### config.mk
export PLATFORM = asap7
export DESIGN_NAME = ternary_simd_arbiter
export DESIGN_NICKNAME = d
export VERILOG_FILES = /design/src/rtl/ternary_simd_arbiter.sv
export SDC_FILE = /design/constraint.sdc
export NUM_CORES = 1
export LEC_CHECK = 0
export BUFFER_PORTS_ARGS = -buffer_cell BUFx4_ASAP7_75t_R
export CAP_MARGIN = 25
export CELL_PAD_IN_SITES_DETAIL_PLACEMENT = 1
export CELL_PAD_IN_SITES_GLOBAL_PLACEMENT = 2
export CORE_MARGIN = 2.5
export CORE_UTILIZATION = 36
export CORNER = BC
export CTS_BUF_LIST = BUFx2_ASAP7_75t_R
export DETAILED_ROUTE_END_ITERATION = 8
export PLACE_DENSITY_LB_ADDON = 0.1
export SLEW_MARGIN = 20
export SYNTH_ARGS = -nofsm -noshare
export SYNTH_HDL_FRONTEND = slang
export SYNTH_SLANG_ARGS = --single-unit
export TNS_END_PERCENT = 50
### constraint.sdc
# times in ps, capacitances in fF
create_clock -name clk -period 410 [get_ports clk]
set_clock_uncertainty 20 [all_clocks]
set_input_delay 20.5 -clock clk [delete_from_list [all_inputs] [get_ports clk]]
set_output_delay 20.5 -clock clk [all_outputs]
set_load 3 [all_outputs]
### src/rtl/ternary_simd_arbiter.sv
// ternary_simd_arbiter
// Shares one ternary SIMD unit (2b/trit: 00=-1, 01=0, 10=+1) among NUM_REQ
// requesters. Issue is round-robin. A valid/id tag pipe covers the unit's
// fixed latency. Each result is returned tagged with its requester id
// through a response FIFO.
// Issue is gated by a credit rule: queued entries plus in-flight operations
// must stay below RSP_DEPTH. As a result the FIFO never overflows, even when
// the consumer applies backpressure.
// Optional feature macro: TRIT_CHECK_EN. When defined, illegal trit code
// 2'b11 on the selected operands is replaced by 2'b01 (zero) and the sticky
// trit_err flag is set.

`ifdef TRIT_CHECK_EN
// Per-lane trit sanitiser: flags code 2'b11 and replaces it with zero (2'b01).
module ternary_simd_trit_fix (
  input  logic [1:0] trit_in,
  output logic [1:0] trit_out,
  output logic       illegal
);
  assign illegal  = (trit_in == 2'b11);
  assign trit_out = illegal ? 2'b01 : trit_in;
endmodule
`endif

module ternary_simd_arbiter #(
  parameter  int NUM_REQ   = 4,
  parameter  int LANES     = 27,
  parameter  int SIMD_LAT  = 1,
  parameter  int RSP_DEPTH = 4,
  localparam int W         = 2 * LANES,
  localparam int IDW       = $clog2(NUM_REQ)
) (
  input  logic                 clk,
  input  logic                 reset_n,
  input  logic [NUM_REQ-1:0]   req_valid,
  output logic [NUM_REQ-1:0]   req_ready,
  input  logic [4*NUM_REQ-1:0] req_opcode,
  input  logic [W*NUM_REQ-1:0] req_a,
  input  logic [W*NUM_REQ-1:0] req_b,
  output logic                 simd_valid,
  output logic [3:0]           simd_opcode,
  output logic [W-1:0]         simd_a,
  output logic [W-1:0]         simd_b,
  input  logic [W-1:0]         simd_result,
  output logic                 rsp_valid,
  input  logic                 rsp_ready,
  output logic [IDW-1:0]       rsp_id,
  output logic [W-1:0]         rsp_data,
  output logic                 trit_err
);

  // Pointers carry one extra bit so that full and empty can be told apart.
  localparam int PW = $clog2(RSP_DEPTH);
  localparam int IW = (PW > 0) ? PW : 1;

  typedef struct packed {
    logic [IDW-1:0] id;
    logic [W-1:0]   data;
  } rsp_t;

  // Round-robin state and grant
  logic [IDW-1:0] rr_ptr;
  logic [IDW-1:0] cand;
  logic [IDW-1:0] grant_id;
  logic           grant_any;
  logic [NUM_REQ-1:0] grant;

  // Tag pipe. Index 0 is the issue register (simd_valid cycle). Index
  // SIMD_LAT is the exit stage, which is aligned with simd_result.
  logic [SIMD_LAT:0]          vld_pipe;
  logic [SIMD_LAT:0][IDW-1:0] id_pipe;

  // Response FIFO
  rsp_t        mem [RSP_DEPTH];
  logic [PW:0] wr_ptr, rd_ptr, fifo_count;
  logic [IW-1:0] wr_idx, rd_idx;
  logic        push, pop;

  int   inflight;
  logic can_issue;
  logic xfer;

  logic [W-1:0] sel_a, sel_b, fix_a, fix_b;
  logic [3:0]   sel_op;

  // Search rr_ptr+1, rr_ptr+2, ... modulo NUM_REQ for the first valid requester.
  always_comb begin
    grant     = '0;
    grant_id  = rr_ptr;
    grant_any = 1'b0;
    cand      = '0;
    for (int k = 1; k <= NUM_REQ; k++) begin
      cand = IDW'((int'(rr_ptr) + k) % NUM_REQ);
      if (!grant_any && req_valid[cand]) begin
        grant_any = 1'b1;
        grant_id  = cand;
      end
    end
    if (grant_any) grant[grant_id] = 1'b1;
  end

  // Credit: every operation in the issue or tag stages will eventually occupy a FIFO slot.
  always_comb begin
    inflight = 0;
    for (int k = 0; k <= SIMD_LAT; k++) inflight = inflight + (vld_pipe[k] ? 1 : 0);
  end

  assign fifo_count = wr_ptr - rd_ptr;
  assign can_issue  = (int'(fifo_count) + inflight) < RSP_DEPTH;
  // Holding reset_n low also blocks acceptance, so reset yields no handshakes.
  assign req_ready  = grant & {NUM_REQ{can_issue & reset_n}};
  assign xfer       = grant_any & can_issue & reset_n;

  assign sel_op = req_opcode[int'(grant_id)*4 +: 4];
  assign sel_a  = req_a[int'(grant_id)*W +: W];
  assign sel_b  = req_b[int'(grant_id)*W +: W];

`ifdef TRIT_CHECK_EN
  logic [LANES-1:0] bad_a, bad_b;
  logic             trit_err_q;

  for (genvar l = 0; l < LANES; l++) begin : g_lane
    ternary_simd_trit_fix u_fix_a (
      .trit_in (sel_a[2*l +: 2]),
      .trit_out(fix_a[2*l +: 2]),
      .illegal (bad_a[l])
    );
    ternary_simd_trit_fix u_fix_b (
      .trit_in (sel_b[2*l +: 2]),
      .trit_out(fix_b[2*l +: 2]),
      .illegal (bad_b[l])
    );
  end

  // Sticky flag: any illegal trit in an accepted operand keeps the flag set until reset.
  always_ff @(posedge clk or negedge reset_n) begin
    if (!reset_n)                        trit_err_q <= 1'b0;
    else if (xfer && (|{bad_a, bad_b}))  trit_err_q <= 1'b1;
  end

  assign trit_err = trit_err_q;
`else
  assign fix_a    = sel_a;
  assign fix_b    = sel_b;
  assign trit_err = 1'b0;
`endif

  // Round-robin pointer: it moves to the winner only on an accepted transfer.
  always_ff @(posedge clk or negedge reset_n) begin
    if (!reset_n)  rr_ptr <= IDW'(NUM_REQ - 1);
    else if (xfer) rr_ptr <= grant_id;
  end

  // Issue register plus tag shift pipe. Operand outputs hold their value between issues.
  always_ff @(posedge clk or negedge reset_n) begin
    if (!reset_n) begin
      vld_pipe    <= '0;
      id_pipe     <= '0;
      simd_opcode <= '0;
      simd_a      <= '0;
      simd_b      <= '0;
    end else begin
      vld_pipe[0] <= xfer;
      if (xfer) begin
        id_pipe[0]  <= grant_id;
        simd_opcode <= sel_op;
        simd_a      <= fix_a;
        simd_b      <= fix_b;
      end
      for (int k = 1; k <= SIMD_LAT; k++) begin
        vld_pipe[k] <= vld_pipe[k-1];
        id_pipe[k]  <= id_pipe[k-1];
      end
    end
  end

  assign simd_valid = vld_pipe[0];

  assign push   = vld_pipe[SIMD_LAT];
  assign pop    = rsp_valid & rsp_ready;
  assign wr_idx = IW'(wr_ptr % RSP_DEPTH);
  assign rd_idx = IW'(rd_ptr % RSP_DEPTH);

  // FIFO storage and pointers. The exit tag captures simd_result in the cycle it is valid.
  always_ff @(posedge clk or negedge reset_n) begin
    if (!reset_n) begin
      wr_ptr <= '0;
      rd_ptr <= '0;
      for (int i = 0; i < RSP_DEPTH; i++) mem[i] <= '0;
    end else begin
      if (push) begin
        mem[wr_idx] <= '{id: id_pipe[SIMD_LAT], data: simd_result};
        wr_ptr      <= wr_ptr + 1'b1;
      end
      if (pop) rd_ptr <= rd_ptr + 1'b1;
    end
  end

  assign rsp_valid = (wr_ptr != rd_ptr);
  assign rsp_id    = mem[rd_idx].id;
  assign rsp_data  = mem[rd_idx].data;

endmodule

**Yosys cells after proc, flatten, opt, wreduce, memory -nomap -nowiden**

Cells that the tools add are included.

- Input bits: 509
- Flip-flop bits (word level): 350
- Output and inout port bits: 175
- Word-level logic and storage cells: 83

- Mux-type cells: 27
- Shift operators: 3
- Equal/unequal tests: 1
- Add/subtract/negate cells: 9
- $lt $le $gt $ge: 10
- Reductions and logical operators: 8
- Bitwise operators: 7
- Multiply operators: 1

Operators by type and width:

| kind | count |
|---|---|
| bitwise mux 224 bit | 1 |
| indexed part select 216 x 32 -> 54 bit | 1 |
| indexed part select 216 x 9 -> 54 bit | 1 |
| 2-to-1 mux 56 bit | 3 |
| binary-select mux 56 bit (select 2 bit) | 1 |
| demux 56 bit (select 2 bit) | 1 |
| indexed part select 16 x 5 -> 4 bit | 1 |
| < comparator 2 x 3 -> 1 bit (second input constant) | 5 |
| 2-to-1 mux 1 bit | 11 |
| binary-select mux 1 bit (select 2 bit) | 4 |
| 2-to-1 mux 2 bit | 4 |
| multiplier 2 x 5 -> 7 bit (second input constant) | 1 |
| adder 3 x 1 -> 3 bit (second input constant) | 2 |
| >= comparator 3 bit (second input constant) | 2 |
| NOT 2 -> 3 bit | 2 |
| logical AND 1 bit | 5 |
| adder 2 x 1 -> 2 bit (second input constant) | 2 |
| adder 2 bit (second input constant) | 2 |
| adder 3 x 2 -> 4 bit | 1 |
| AND 1 bit | 4 |
| AND 4 bit | 1 |
| < comparator 4 x 3 -> 1 bit (second input constant) | 1 |
| 2-to-1 mux 4 bit | 1 |
| zero test 1 bit | 3 |
| other kinds (6) | 6 |

**Depth between registers and ports, before layout**

Gate-level depths: netlist (run 1).

- Depth in word-level cells: 19
- Depth in mapped cells: 12
- Depth with buffers taken out: 7

**Worst setup path before layout (run 1)**

Ideal clock, no wire load.

- Kind: flip-flop to output port
- Start: reg rd_ptr[0]
- End: out req_ready[1]
- Stages on the path, launching flop included: 12
- Path slack: 110.9 ps
- Data arrival time: 258.6 ps
- Path buffers: 5
- Required time: 369.5 ps
- Cell sequence: DFFASRHQNx1 > INVx1 > BUFx2 > BUFx2 > NAND2x1 > FAx1 > XOR2x2 > AOI211x1 > BUFx3 > BUFx6f > BUFx4f > AND4x1

- Cells in the longest elaborated chain, start to end: 5

Ends and longest elaborated chain:

| element | RTL line | text |
|---|---|---|
| start: declaration | 75 | `logic [PW:0] wr_ptr, rd_ptr, fifo_count;` |
| start signal: assignment | 195 | `if (pop) rd_ptr <= rd_ptr + 1'b1;` |
| subtractor 3 bit | 108 | `assign fifo_count = wr_ptr - rd_ptr;` |
| adder 3 x 2 -> 4 bit | 109 | `assign can_issue = (int'(fifo_count) + inflight) < RSP_DEPTH;` |
| < comparator 4 x 3 -> 1 bit | 109 |  |
| AND 1 bit | 111 | `assign req_ready = grant & {NUM_REQ{can_issue & reset_n}};` |
| AND 4 bit | 111 |  |
| end: declaration | 36 | `output logic [NUM_REQ-1:0] req_ready,` |

Every way passes these cells.

**Worst setup path after layout (run 1)**

- Start: reg rr_ptr[1]
- End: reg simd_a[16]

- Cells in the longest elaborated chain, start to end: 15
- Elaborated cells on any way between the ends: 30
- Those cells by class: 4 x add/sub; 1 x mul; 1 x shift; 16 x mux; 2 x bitwise; 6 x reduce/logical

Ends and longest elaborated chain:

| element | RTL line | text |
|---|---|---|
| start: declaration | 62 | `logic [IDW-1:0] rr_ptr;` |
| start signal: assignment | 150 | `if (!reset_n) rr_ptr <= IDW'(NUM_REQ - 1);` |
| start signal: assignment | 151 | `else if (xfer) rr_ptr <= grant_id;` |
| adder 2 x 1 -> 2 bit | 93 | `cand = IDW'((int'(rr_ptr) + k) % NUM_REQ);` |
| binary-select mux 1 bit (select 2 bit) | 94 | `if (!grant_any && req_valid[cand]) begin` |
| 2-to-1 mux 1 bit (implied by the code) | 94 |  |
| 2-to-1 mux 1 bit | 94 |  |
| zero test 1 bit | 94 |  |
| logical AND 1 bit | 94 |  |
| 2-to-1 mux 1 bit | 94 |  |
| zero test 1 bit | 94 |  |
| logical AND 1 bit | 94 |  |
| 2-to-1 mux 1 bit | 94 |  |
| zero test 1 bit | 94 |  |
| logical AND 1 bit | 94 |  |
| 2-to-1 mux 2 bit / 2-to-1 mux 1 bit (equally long branches) | 94 |  |
| multiplier 2 x 5 -> 7 bit / AND 1 bit (equally long branches) | 115, 112 |  |
| indexed part select 216 x 32 -> 54 bit / AND 1 bit (equally long branches) | 115, 112 |  |
| end signal: assignment | 167 | `simd_a <= fix_a;` |
| end: declaration | 42 | `output logic [W-1:0] simd_a,` |

Parallel ways exist; a longest one is shown, timed or not. The select of a mux whose other input is x is not followed.
A chain may end at the register's enable or synchronous reset.

==> results.tsv, run 1 <==
stage	metric	value	unit
status	status	finished, violations left	
status	failed_checks	max-slew violations, negative setup slack	
pwr	p_leak	281	nW
sta	finalSetupViolations	17	
sta	slew_headroom	-0.0528	
clock_tree	cts-htree-levels	3	
worst_setup_path	reg2reg_depth	11	
sta	period_share	1.02	
yosys	synth.avg_cell_area	0.140	µm²
worst_setup_path	crit_start	rr_ptr[1]	
sta	fmax	2.39	GHz
clock_tree	clk_latency	78	ps
placement	placed_cells	3462	
worst_setup_path	worstPathCellList	INVx2 -> AO221x2 -> NAND2x2 -> BUFx6f -> AO221x1 -> BUFx2 -> BUFx2 -> AO31x2 -> BUFx2 -> BUFx2 -> BUFx2	
pwr	internal-power	7.40	mW
yosys	ys_types	33	
sta	hold_viol	0	
worst_setup_path	worstSetupEndpoint	simd_a[16]	
cells_and_area	areaGrowthSynthToFinish	58.9	%
drt	drt_iter0_markers	796	
sta	min_period	419	ps
floorplanning	io_pins	684	
drt	dr.pass1.iters	6	
yosys	ys_ff_latch	350	
pwr	switching_share	0.398	
yosys	synthCells	2350	
cells_and_area	fin_nets	5209	
pwr	clkPwrFrac	0.067	
placement	hpwl	9390	µm
global_route	grt-ovfl-total	0	
cells_and_area	final_cell_mix	BUFx2 (1543), BUFx4 (681), DFFASRHQNx1 (350), TIEHIx1 (350), NOR2x1 (277)	
clock_tree	cts.sinks	350	
worst_setup_path	slowest_delay	69	ps
min_path	hold_class	primary input to flop	
worst_setup_path	critPathBufInv	7	
drt	viasPerCell	6.95	
drt	drcViolationCount	0	
worst_setup_path	crit_family	compound AO/OA/AOI/OAI gates	
worst_setup_path	critPathLaunchType	flop	
yosys	synth-warning-count	1	
floorplanning	die-area	1240	µm²
drt	routedWlPerCell	2.90	µm
global_route	grt_max_degree	135	
floorplanning	row_count	111	
pwr	p_switching	4.89	mW
sta	setup_ws	-8.60	ps
clock_tree	clk_pin_slew	20	ps
worst_setup_path	rr_startpoint	rr_ptr[1]	
drt	ant_nets	0	
placement	gp_congestion	0.605	
yosys	yosys.area_share.simple	0.222	
sta	drv_slew	24	
placement	pre_cts_ws	96.8	ps
floorplanning	die_y	35.2	µm
worst_setup_path	criticalPathCategory	flop to flop	
yosys	yosys.area.top_type	DFFASRHQNx1	
worst_setup_path	arrival	462	ps
pwr	peakVddDrop	11100	µV
global_route	grt_pass1_wl	18800	µm
job	cap_violations	0	
worst_setup_path	path_depth	11	
yosys	synth_compound_area_frac	0.284	
worst_setup_path	end_kind	flop	
drt	vias	34900	
clock_tree	cts_root_buffer	BUFx2	
clock_tree	cts_setup_buffers	0	
yosys	synth-xor-area-share	0.00395	
worst_setup_path	crit_required	453	ps
clock_tree	cts_tree	done	
yosys	seq_area_frac_synth	0.404	
pwr	power_frac_comb	0.718	
clock_tree	cts-buffers-inserted	66	
floorplanning	start_util	0.364	
sta	worst_pin_slew	337	ps
yosys	synth_adder_area_share	0.00102	
cells_and_area	mostFrequentLayoutCell	BUFx2	
cells_and_area	stdcell_count	5017	
global_route	grt_pass1_vias	29900	
yosys	synth_comb_area_leader	compound AO/OA/AOI/OAI gates	
worst_setup_path	cp_slowest_cell	DFFASRHQNx1	
yosys	netlist_area	329	µm²
min_path	min_from	req_b[27]	
yosys	yosysTopAreaCellShare	0.404	
pwr	power_density	23600	nW/µm²
placement	io_buffers	682	
worst_setup_path	cpMostUsedCell	BUFx2	
worst_setup_path	ff2ff_setup_slack	-9	ps
worst_setup_path	critPathMaxFanout	114	
worst_setup_path	r2r_end	simd_a[16]	
min_path	hold_depth	7	
drt	routed_wl	14500	µm
floorplanning	die_w	35.2	µm
clock_tree	clockBufferDepth	3	
cells_and_area	drive_above_1_share	0.572	
floorplanning	core	903	µm²
sta	fin_tns_setup	-93.3	ps
global_route	grt_use_total	0.124	
cells_and_area	antennaDiodeCount	0	
pwr	seq_power_share	0.215	
cells_and_area	fillers	7116	
yosys	synth.area.top_cells	DFFASRHQNx1 (40%), AO31x2 (8.0%), NOR2x1 (7.4%), AO21x1 (7.3%), AND3x1 (6.1%)	
synth_stat cells (all sizes together):
master,n
DFFASRHQN,350
OR4,113
INV,186
FA,1
OA211,57
TIEHI,1
AO31,112
MAJ,1
NAND2,72
OAI21,56
BUF,247
AND3,231
AOI211,1
OR2,55
XOR2,6
AOI21,6
OA21,124
AO21,274
AND2,59
XNOR2,2
NOR2,277
AND4,1
TIELO,1
AO221,113
OR3,4
worst min-delay path: stages:
cell and delay (ps):
BUFx4 15, AND3x1 10, OR4x1 27, AO31x2 15, BUFx2 12, BUFx2 12, BUFx2 12
cell type report:
class / count / area (µm²) / area share
Multi-Input combinational cell: 1565 / 168 / 0.322
Inverter: 186 / 8.16 / 0.0156
Clock inverter: 11 / 0.700 / 0.00134
Tap cell: 278 / 8.11 / 0.0155
Clock buffer: 97 / 7.07 / 0.0135
Timing Repair Buffer: 2179 / 182 / 0.348
Sequential cell: 350 / 133 / 0.254
Tie cell: 351 / 15.4 / 0.0294
per-layer routing:
metal	global-route usage	vias to the layer above	wire length, µm	part of all wire
M4	0.0773	599	2220	0.15
M7	0.00418	-	49	0.0034
M2	0.248	19100	4440	0.30
M5	0.0750	32	1260	0.087
M3	0.216	2518	6520	0.45
M1	-	12600	-	-
M6	0.00507	16	60	0.0041
cells by family (layout without fill, tap and decap cells):
group,count (synthesis),after routing
AND/OR/NAND/NOR,812,812
AO/OA/AOI/OAI,743,743
buffers and inverters,433,2473
flip-flops,350,350
XOR/XNOR,8,8
adder cells (fa/ha/maj),2,2
other,2,351
power by group through the flow:
stage,Sequential (mW),Combinational (mW),Clock [mW]
2_1_floorplan,2.59,5.11,0
3_5_place_dp,2.66,6.49,0
6_report,2.64,8.83,0.820
5_1_grt,2.67,9.17,0.878
3_3_place_gp,2.65,6.41,0
4_1_cts,2.63,7.19,0.830
per-stage QoR:
stage / power, mW / utilization / area, µm² / hold slack, ps
after floorplan: 7.70 / - / 344 / -25.3
after global placement: 9.07 / 0.452 / 408 / 7.59
after detailed placement: 9.15 / 0.452 / 409 / 7.67
after CTS: 10.7 / 0.519 / 469 / -49.0
after global routing: 12.7 / 0.578 / 522 / 0.0309
final: 12.3 / 0.578 / 522 / 8.39
what timing repair did:
action | CTS | global route
hold endpoints to repair | 682 | 119
resized for setup | 0 | 0
hold buffers | 717 | 729
state kept, by name, indices dropped and copies added, names as in the netlist:
signal,flops
id_pipe,4
mem,224
rd_ptr,3
rr_ptr,2
simd_a,54
simd_b,54
simd_opcode,4
vld_pipe,2
wr_ptr,3
worst min-delay path by stage:
stage               slack [ps]          to
floorplan                  -25   rr_ptr[0]
global placement             8     mem[93]
detailed placement           8     mem[93]
CTS                        -49  simd_a[45]
global route              0.03  simd_b[21]
finish                       8  simd_b[27]
(Power assumes the default switching activity.)
==> run 2, diff against run 1 <==
Settings changed: CORE_MARGIN 2.5 to 0.5, TNS_END_PERCENT 50 to 100.
==> run 2 against run 1 <==
  * The flow finishes with violations (negative hold slack, negative setup slack)
  * Power increased by 0.97%
  * Critical path depth increased by 2
  * Combinational power increased by 2%
  * Routed wire length decreased by 5.6%
  * Maximum frequency decreased by 1.5%
==> results.tsv, run 2 (synthesized netlist as in run 1, its figures left out) <==
stage	metric	value	unit
pwr	internal-power	7.46	mW
clock_tree	cts-buffers-inserted	61	
worst_setup_path	critPathMaxFanout	101	
status	failed_checks	negative hold slack, negative setup slack	
cells_and_area	largest_register	mem	
drt	drcViolationCount	0	
placement	dpl_cell_area	408	µm²
cells_and_area	mostFrequentLayoutCell	BUFx2	
worst_setup_path	cp_slowest_cell	DFFASRHQNx1	
worst_setup_path	slowest_delay	60	ps
sta	fmax	2.35	GHz
clock_tree	cts_tree	done	
cells_and_area	antennaDiodeCount	0	
floorplanning	start_util	0.364	
cells_and_area	final_cell_mix	BUFx2 (1665), BUFx4 (681), DFFASRHQNx1 (350), TIEHIx1 (350), NOR2x1 (277)	
pwr	clkPwrFrac	0.065	
pwr	switching_share	0.399	
cells_and_area	largest_reg_flops	224	
placement	hpwl	8140	µm
pwr	p_switching	4.95	mW
pwr	peakVddDrop	8380	µV
cells_and_area	stdcell_count	5144	
global_route	gr-usage-m2	0.306	
cells_and_area	final_cell_area	531	µm²
floorplanning	row_count	111	
clock_tree	cts_root_buffer	BUFx2	
drt	viasPerCell	6.90	
floorplanning	die_y	31.2	µm
placement	placed_cells	3459	
worst_setup_path	end_kind	flop	
clock_tree	clk_latency	86	ps
drt	vias	35500	
drt	routed_wl	13700	µm
global_route	grt_pass1_vias	30100	
global_route	grt-ovfl-total	0	
min_path	hold_class	primary input to flop	
clock_tree	cts-htree-levels	2	
clock_tree	cts.sinks	350	
clock_tree	clockBufferDepth	3	
worst_setup_path	cpMostUsedCell	BUFx2	
global_route	grt-busiest-layer	M2	
clock_tree	clk_pin_slew	20	ps
worst_setup_path	crit_required	460	ps
worst_setup_path	arrival	475	ps
pwr	power_density	23400	nW/µm²
placement	io_buffers	682	
sta	drv_slew	0	
drt	routedWlPerCell	2.67	µm
status	status	finished, violations left	
global_route	gr-usage-m3	0.276	
sta	finalSetupViolations	10	
floorplanning	die_w	31.2	µm
drt	dr.pass1.iters	5	
floorplanning	core	903	µm²
cells_and_area	drive_above_1_share	0.583	
floorplanning	io_pins	684	
cells_and_area	fin_util	0.588	
pwr	power_frac_comb	0.723	
sta	min_period	425	ps
sta	period_share	1.04	
global_route	grt_max_degree	118	
worst_setup_path	critPathLaunchType	flop	
job	cap_violations	0	
cells_and_area	areaGrowthSynthToFinish	61.5	%
pwr	p_leak	286	nW
cells_and_area	fin_nets	5334	
drt	drt_iter0_markers	835	
placement	gp_congestion	0.608	
pwr	finalPower	12.4	mW
global_route	grt_pass1_wl	17600	µm
sta	rsz0062_at_grt	false	
sta	setup_ws	-15.1	ps
sta	worst_pin_slew	318	ps
sta	slew_headroom	0.00640	
worst_setup_path	criticalPathCategory	flop to flop	
sta	hold_viol	14	
worst_setup_path	worstPathCellList	NAND2x1 -> AO21x2 -> BUFx6f -> AND3x1 -> BUFx2 -> AO221x1 -> BUFx2 -> BUFx2 -> BUFx2 -> AO31x2 -> BUFx2 -> BUFx2 -> BUFx2	
cells_and_area	fillers	7217	
drt	ant_nets	0	
global_route	use_m4	0.0851	
sta	timing.hold.ws	-18.9	ps
cells_and_area	reg.largest.list	mem (224), simd_a (54), simd_b (54)	
pwr	seq_power_share	0.213	
floorplanning	die-area	974	µm²
global_route	grt_use_total	0.146	
==> run 2: changes by cell type in the layout (fill, tap and decap cells not counted) <==
cell,change
BUFx12,-1
BUFx16f,-1
BUFx2,+122
BUFx3,+5
BUFx6f,-4
INVx2,+7
INVx3,-2
INVx4,+1
==> run 2: stage by stage <==
| stage | hold slack, ps | setup TNS [ps] | setup WS [ps] |
|---|---|---|---|
| 6_report | -18.9 | -81.7 | -15.1 |
| 5_1_grt | -30.0 | 0 | 2.39 |
| 4_1_cts | -55.7 | 0 | 8.96 |
| 3_5_place_dp | 6.35 | 0 | 95.3 |
| 3_3_place_gp | 6.38 | 0 | 97.7 |
| 2_1_floorplan | -25.3 | 0 | 111 |
==> run 2: cell type report <==
type,instances,area (µm²),share of cell area
tie cells,351,15.4,0.0289
well taps,278,8.11,0.0153
repair buffers,2309,191,0.359
clock buffers,88,6.42,0.0121
inverters,186,8.16,0.0154
flip-flops and latches,350,133,0.250
clock inverters,17,1.05,0.00198
multi-input cells,1565,168,0.317
==> run 2: routing by layer <==
layer	wire length (µm)	up-vias
M4	1950	586
M6	8	2
M1	-	12900
M5	823	12
M2	4300	19500
M3	6650	2612
M7	1	-
==> run 2: power by group through the flow <==
stage	combinational [mW]	sequential [mW]	clock [mW]
after CTS	7.09	2.63	0.811
after global routing	9.25	2.67	0.866
after global placement	6.35	2.65	0
final	8.97	2.64	0.802
after detailed placement	6.42	2.65	0
after floorplan	5.11	2.59	0
==> run 2: final timing paths <==
check	cells past startpoint	end	slack, ps	startpoint
max	13	simd_a[49]	-15	rr_ptr[0]
min	5	simd_a[53]	-19	req_a[53]
max reg2reg	13	simd_a[49]	-15	rr_ptr[0]
min reg2reg	1	id_pipe[3]	11	id_pipe[1]
max in group asynchronous	7	simd_b[33]	246	reset_n
min in group asynchronous	7	mem[51]	10	reset_n
==> run 2: repair_timing <==
action / in CTS / in global routing
hold buffers: 716 / 861
hold endpoints to repair: 682 / 130
endpoints found under the setup margin: 0 / 4
setup buffers: 0 / 3
resized for setup: 0 / 4
==> run 2: worst max-delay path, delay by kind of cell (launching register included) <==
family | cells | cell delay, ps
AO/OA/AOI/OAI | 3 | 58
flip-flops | 1 | 60
AND/OR/NAND/NOR | 2 | 63
buffers and inverters | 8 | 116
==> run 3, diff against run 2 <==
Settings changed: HOLD_SLACK_MARGIN from default to 8.0.
==> run 3 against run 2 <==
  * The run still ends with negative hold slack, negative setup slack unresolved
  * Setup slack worse by 3.2 ps
  * Largest power group unchanged
  * Routed wire length grew 0.64%
  * Critical endpoint is now simd_a[24]
  * Global-route usage about the same
  * Highest routed layer is now M6
  * Worst hold slack got worse by 1.9 ps
==> results.tsv, run 3 (synthesized netlist as in run 1, its figures left out) <==
stage	metric	value	unit
sta	hold_viol	21	
floorplanning	core	903	µm²
floorplanning	row_count	111	
placement	io_buffers	682	
drt	ant_nets	0	
pwr	power_density	23400	nW/µm²
job	cap_violations	0	
worst_setup_path	arrival	475	ps
placement	hpwl	8140	µm
sta	drv_slew	0	
cells_and_area	fin_nets	5329	
drt	viasPerCell	6.92	
worst_setup_path	worstPathCellList	NAND2x1 -> AO21x2 -> BUFx6f -> AND3x1 -> BUFx2 -> AO221x1 -> BUFx2 -> BUFx2 -> BUFx2 -> AO31x2 -> BUFx2 -> BUFx2 -> BUFx2	
drt	routed_wl	13800	µm
clock_tree	clockBufferDepth	3	
worst_setup_path	crit_required	457	ps
worst_setup_path	critPathMaxFanout	101	
floorplanning	start_util	0.364	
clock_tree	cts_setup_buffers	0	
global_route	grt_pass1_vias	30100	
clock_tree	cts_root_buffer	BUFx2	
global_route	grt_use_total	0.146	
global_route	grt-ovfl-total	0	
clock_tree	cts-buffers-inserted	61	
sta	timing.hold.ws	-20.7	ps
global_route	grt_max_degree	118	
cells_and_area	final_cell_mix	BUFx2 (1663), BUFx4 (681), DFFASRHQNx1 (350), TIEHIx1 (350), NOR2x1 (277)	
status	status	finished, violations left	
cells_and_area	antennaDiodeCount	0	
sta	finalSetupViolations	17	
cells_and_area	areaGrowthSynthToFinish	61.4	%
sta	rsz0062_at_grt	false	
pwr	finalPower	12.4	mW
cells_and_area	drive_above_1_share	0.583	
clock_tree	cts_tree	done	
drt	drt_iter0_markers	859	
pwr	p_leak	286	nW
status	failed_checks	negative hold slack, negative setup slack	
sta	slew_headroom	0.0421	
cells_and_area	largest_reg_flops	224	
sta	min_period	428	ps
sta	fmax	2.33	GHz
placement	dpl_cell_area	408	µm²
drt	vias	35600	
sta	period_share	1.04	
floorplanning	die_y	31.2	µm
worst_setup_path	cpMostUsedCell	BUFx2	
worst_setup_path	end_kind	flop	
clock_tree	cts-htree-levels	2	
clock_tree	clk_pin_slew	20	ps
placement	placed_cells	3459	
sta	worst_pin_slew	307	ps
floorplanning	die-area	974	µm²
global_route	grt_pass1_wl	17600	µm
worst_setup_path	criticalPathCategory	flop to flop	
cells_and_area	stdcell_count	5139	
floorplanning	die_w	31.2	µm
worst_setup_path	cp_slowest_cell	DFFASRHQNx1	
clock_tree	clk_latency	87	ps
sta	setup_ws	-18.3	ps
floorplanning	io_pins	684	
cells_and_area	final_cell_area	530	µm²
min_path	hold_class	primary input to flop	
pwr	peakVddDrop	8150	µV
sta	fin_tns_setup	-183	ps
clock_tree	cts.sinks	350	
drt	dr.pass1.iters	5	
cells_and_area	mostFrequentLayoutCell	BUFx2	
placement	gp_congestion	0.608	
worst_setup_path	critPathLaunchType	flop	
cells_and_area	reg.largest.list	mem (224), simd_a (54), simd_b (54)	
cells_and_area	largest_register	mem	
worst_setup_path	slowest_delay	59	ps
drt	drcViolationCount	0	
drt	routedWlPerCell	2.69	µm
-- run 3: cell count changes in the layout (fill, tap and decap cells not counted) --
cell    delta
BUFx2      -2
BUFx6f     -1
BUFx3      -3
BUFx4f     +1
-- run 3: cell type report --
class / count / area (µm²)
tie: 351 / 15.4
fill: 7241 / 373
sequential: 350 / 133
clock inverter: 17 / 1.05
tap: 278 / 8.11
clock buffer: 88 / 6.42
multi-input combinational: 1565 / 168
inverter: 186 / 8.16
timing repair buffer: 2304 / 190
-- run 3: where the power goes --
group | switching (mW) | total (mW) | internal (mW)
Clock | 0.515 | 0.809 | 0.294
Combinational | 3.95 | 8.93 | 4.98
Sequential | 0.492 | 2.65 | 2.15
-- run 3: final timing paths --
check / start / to / slack (ps) / cells after the start
min: req_a[52] / simd_a[52] / -21 / 5
min reg2reg: id_pipe[1] / id_pipe[3] / 12 / 1
min in group asynchronous: reset_n / mem[51] / 11 / 8
max reg2reg: rr_ptr[0] / simd_a[24] / -18 / 13
max in group asynchronous: reset_n / simd_b[29] / 259 / 8
max: rr_ptr[0] / simd_a[24] / -18 / 13
-- run 3: stage by stage --
step / hold slack, ps / setup slack (ps) / util
floorplan: -25.3 / 111 / -
global placement: 6.38 / 97.7 / 0.452
detailed placement: 6.35 / 95.3 / 0.452
CTS: -56.1 / 8.96 / 0.518
global route: -30.3 / 1.28 / 0.587
finish: -20.7 / -18.3 / 0.587
-- run 3: critical path, delay by kind of cell (launching register included) --
| family | cells | cell delay, ps |
|---|---|---|
| buffers and inverters | 8 | 109 |
| AO/OA/AOI/OAI | 3 | 56 |
| AND/OR/NAND/NOR | 2 | 64 |
| flip-flops | 1 | 59 |
-- run 3: layer usage --
metal / vias to the layer above / GRT usage / wire, µm
M1: 12800 / - / -
M6: 0 / 0 / 4
M3: 2618 / 0.277 / 6690
M5: 10 / 0.0555 / 847
M4: 584 / 0.0842 / 1960
M2: 19500 / 0.307 / 4310
M7: - / 0 / 0
-- run 3: repair_timing --
action / CTS / global route
hold endpoints to repair: 686 / 127
endpoints found under the setup margin: 0 / 2
hold buffers: 716 / 859
resized for setup: 0 / 2
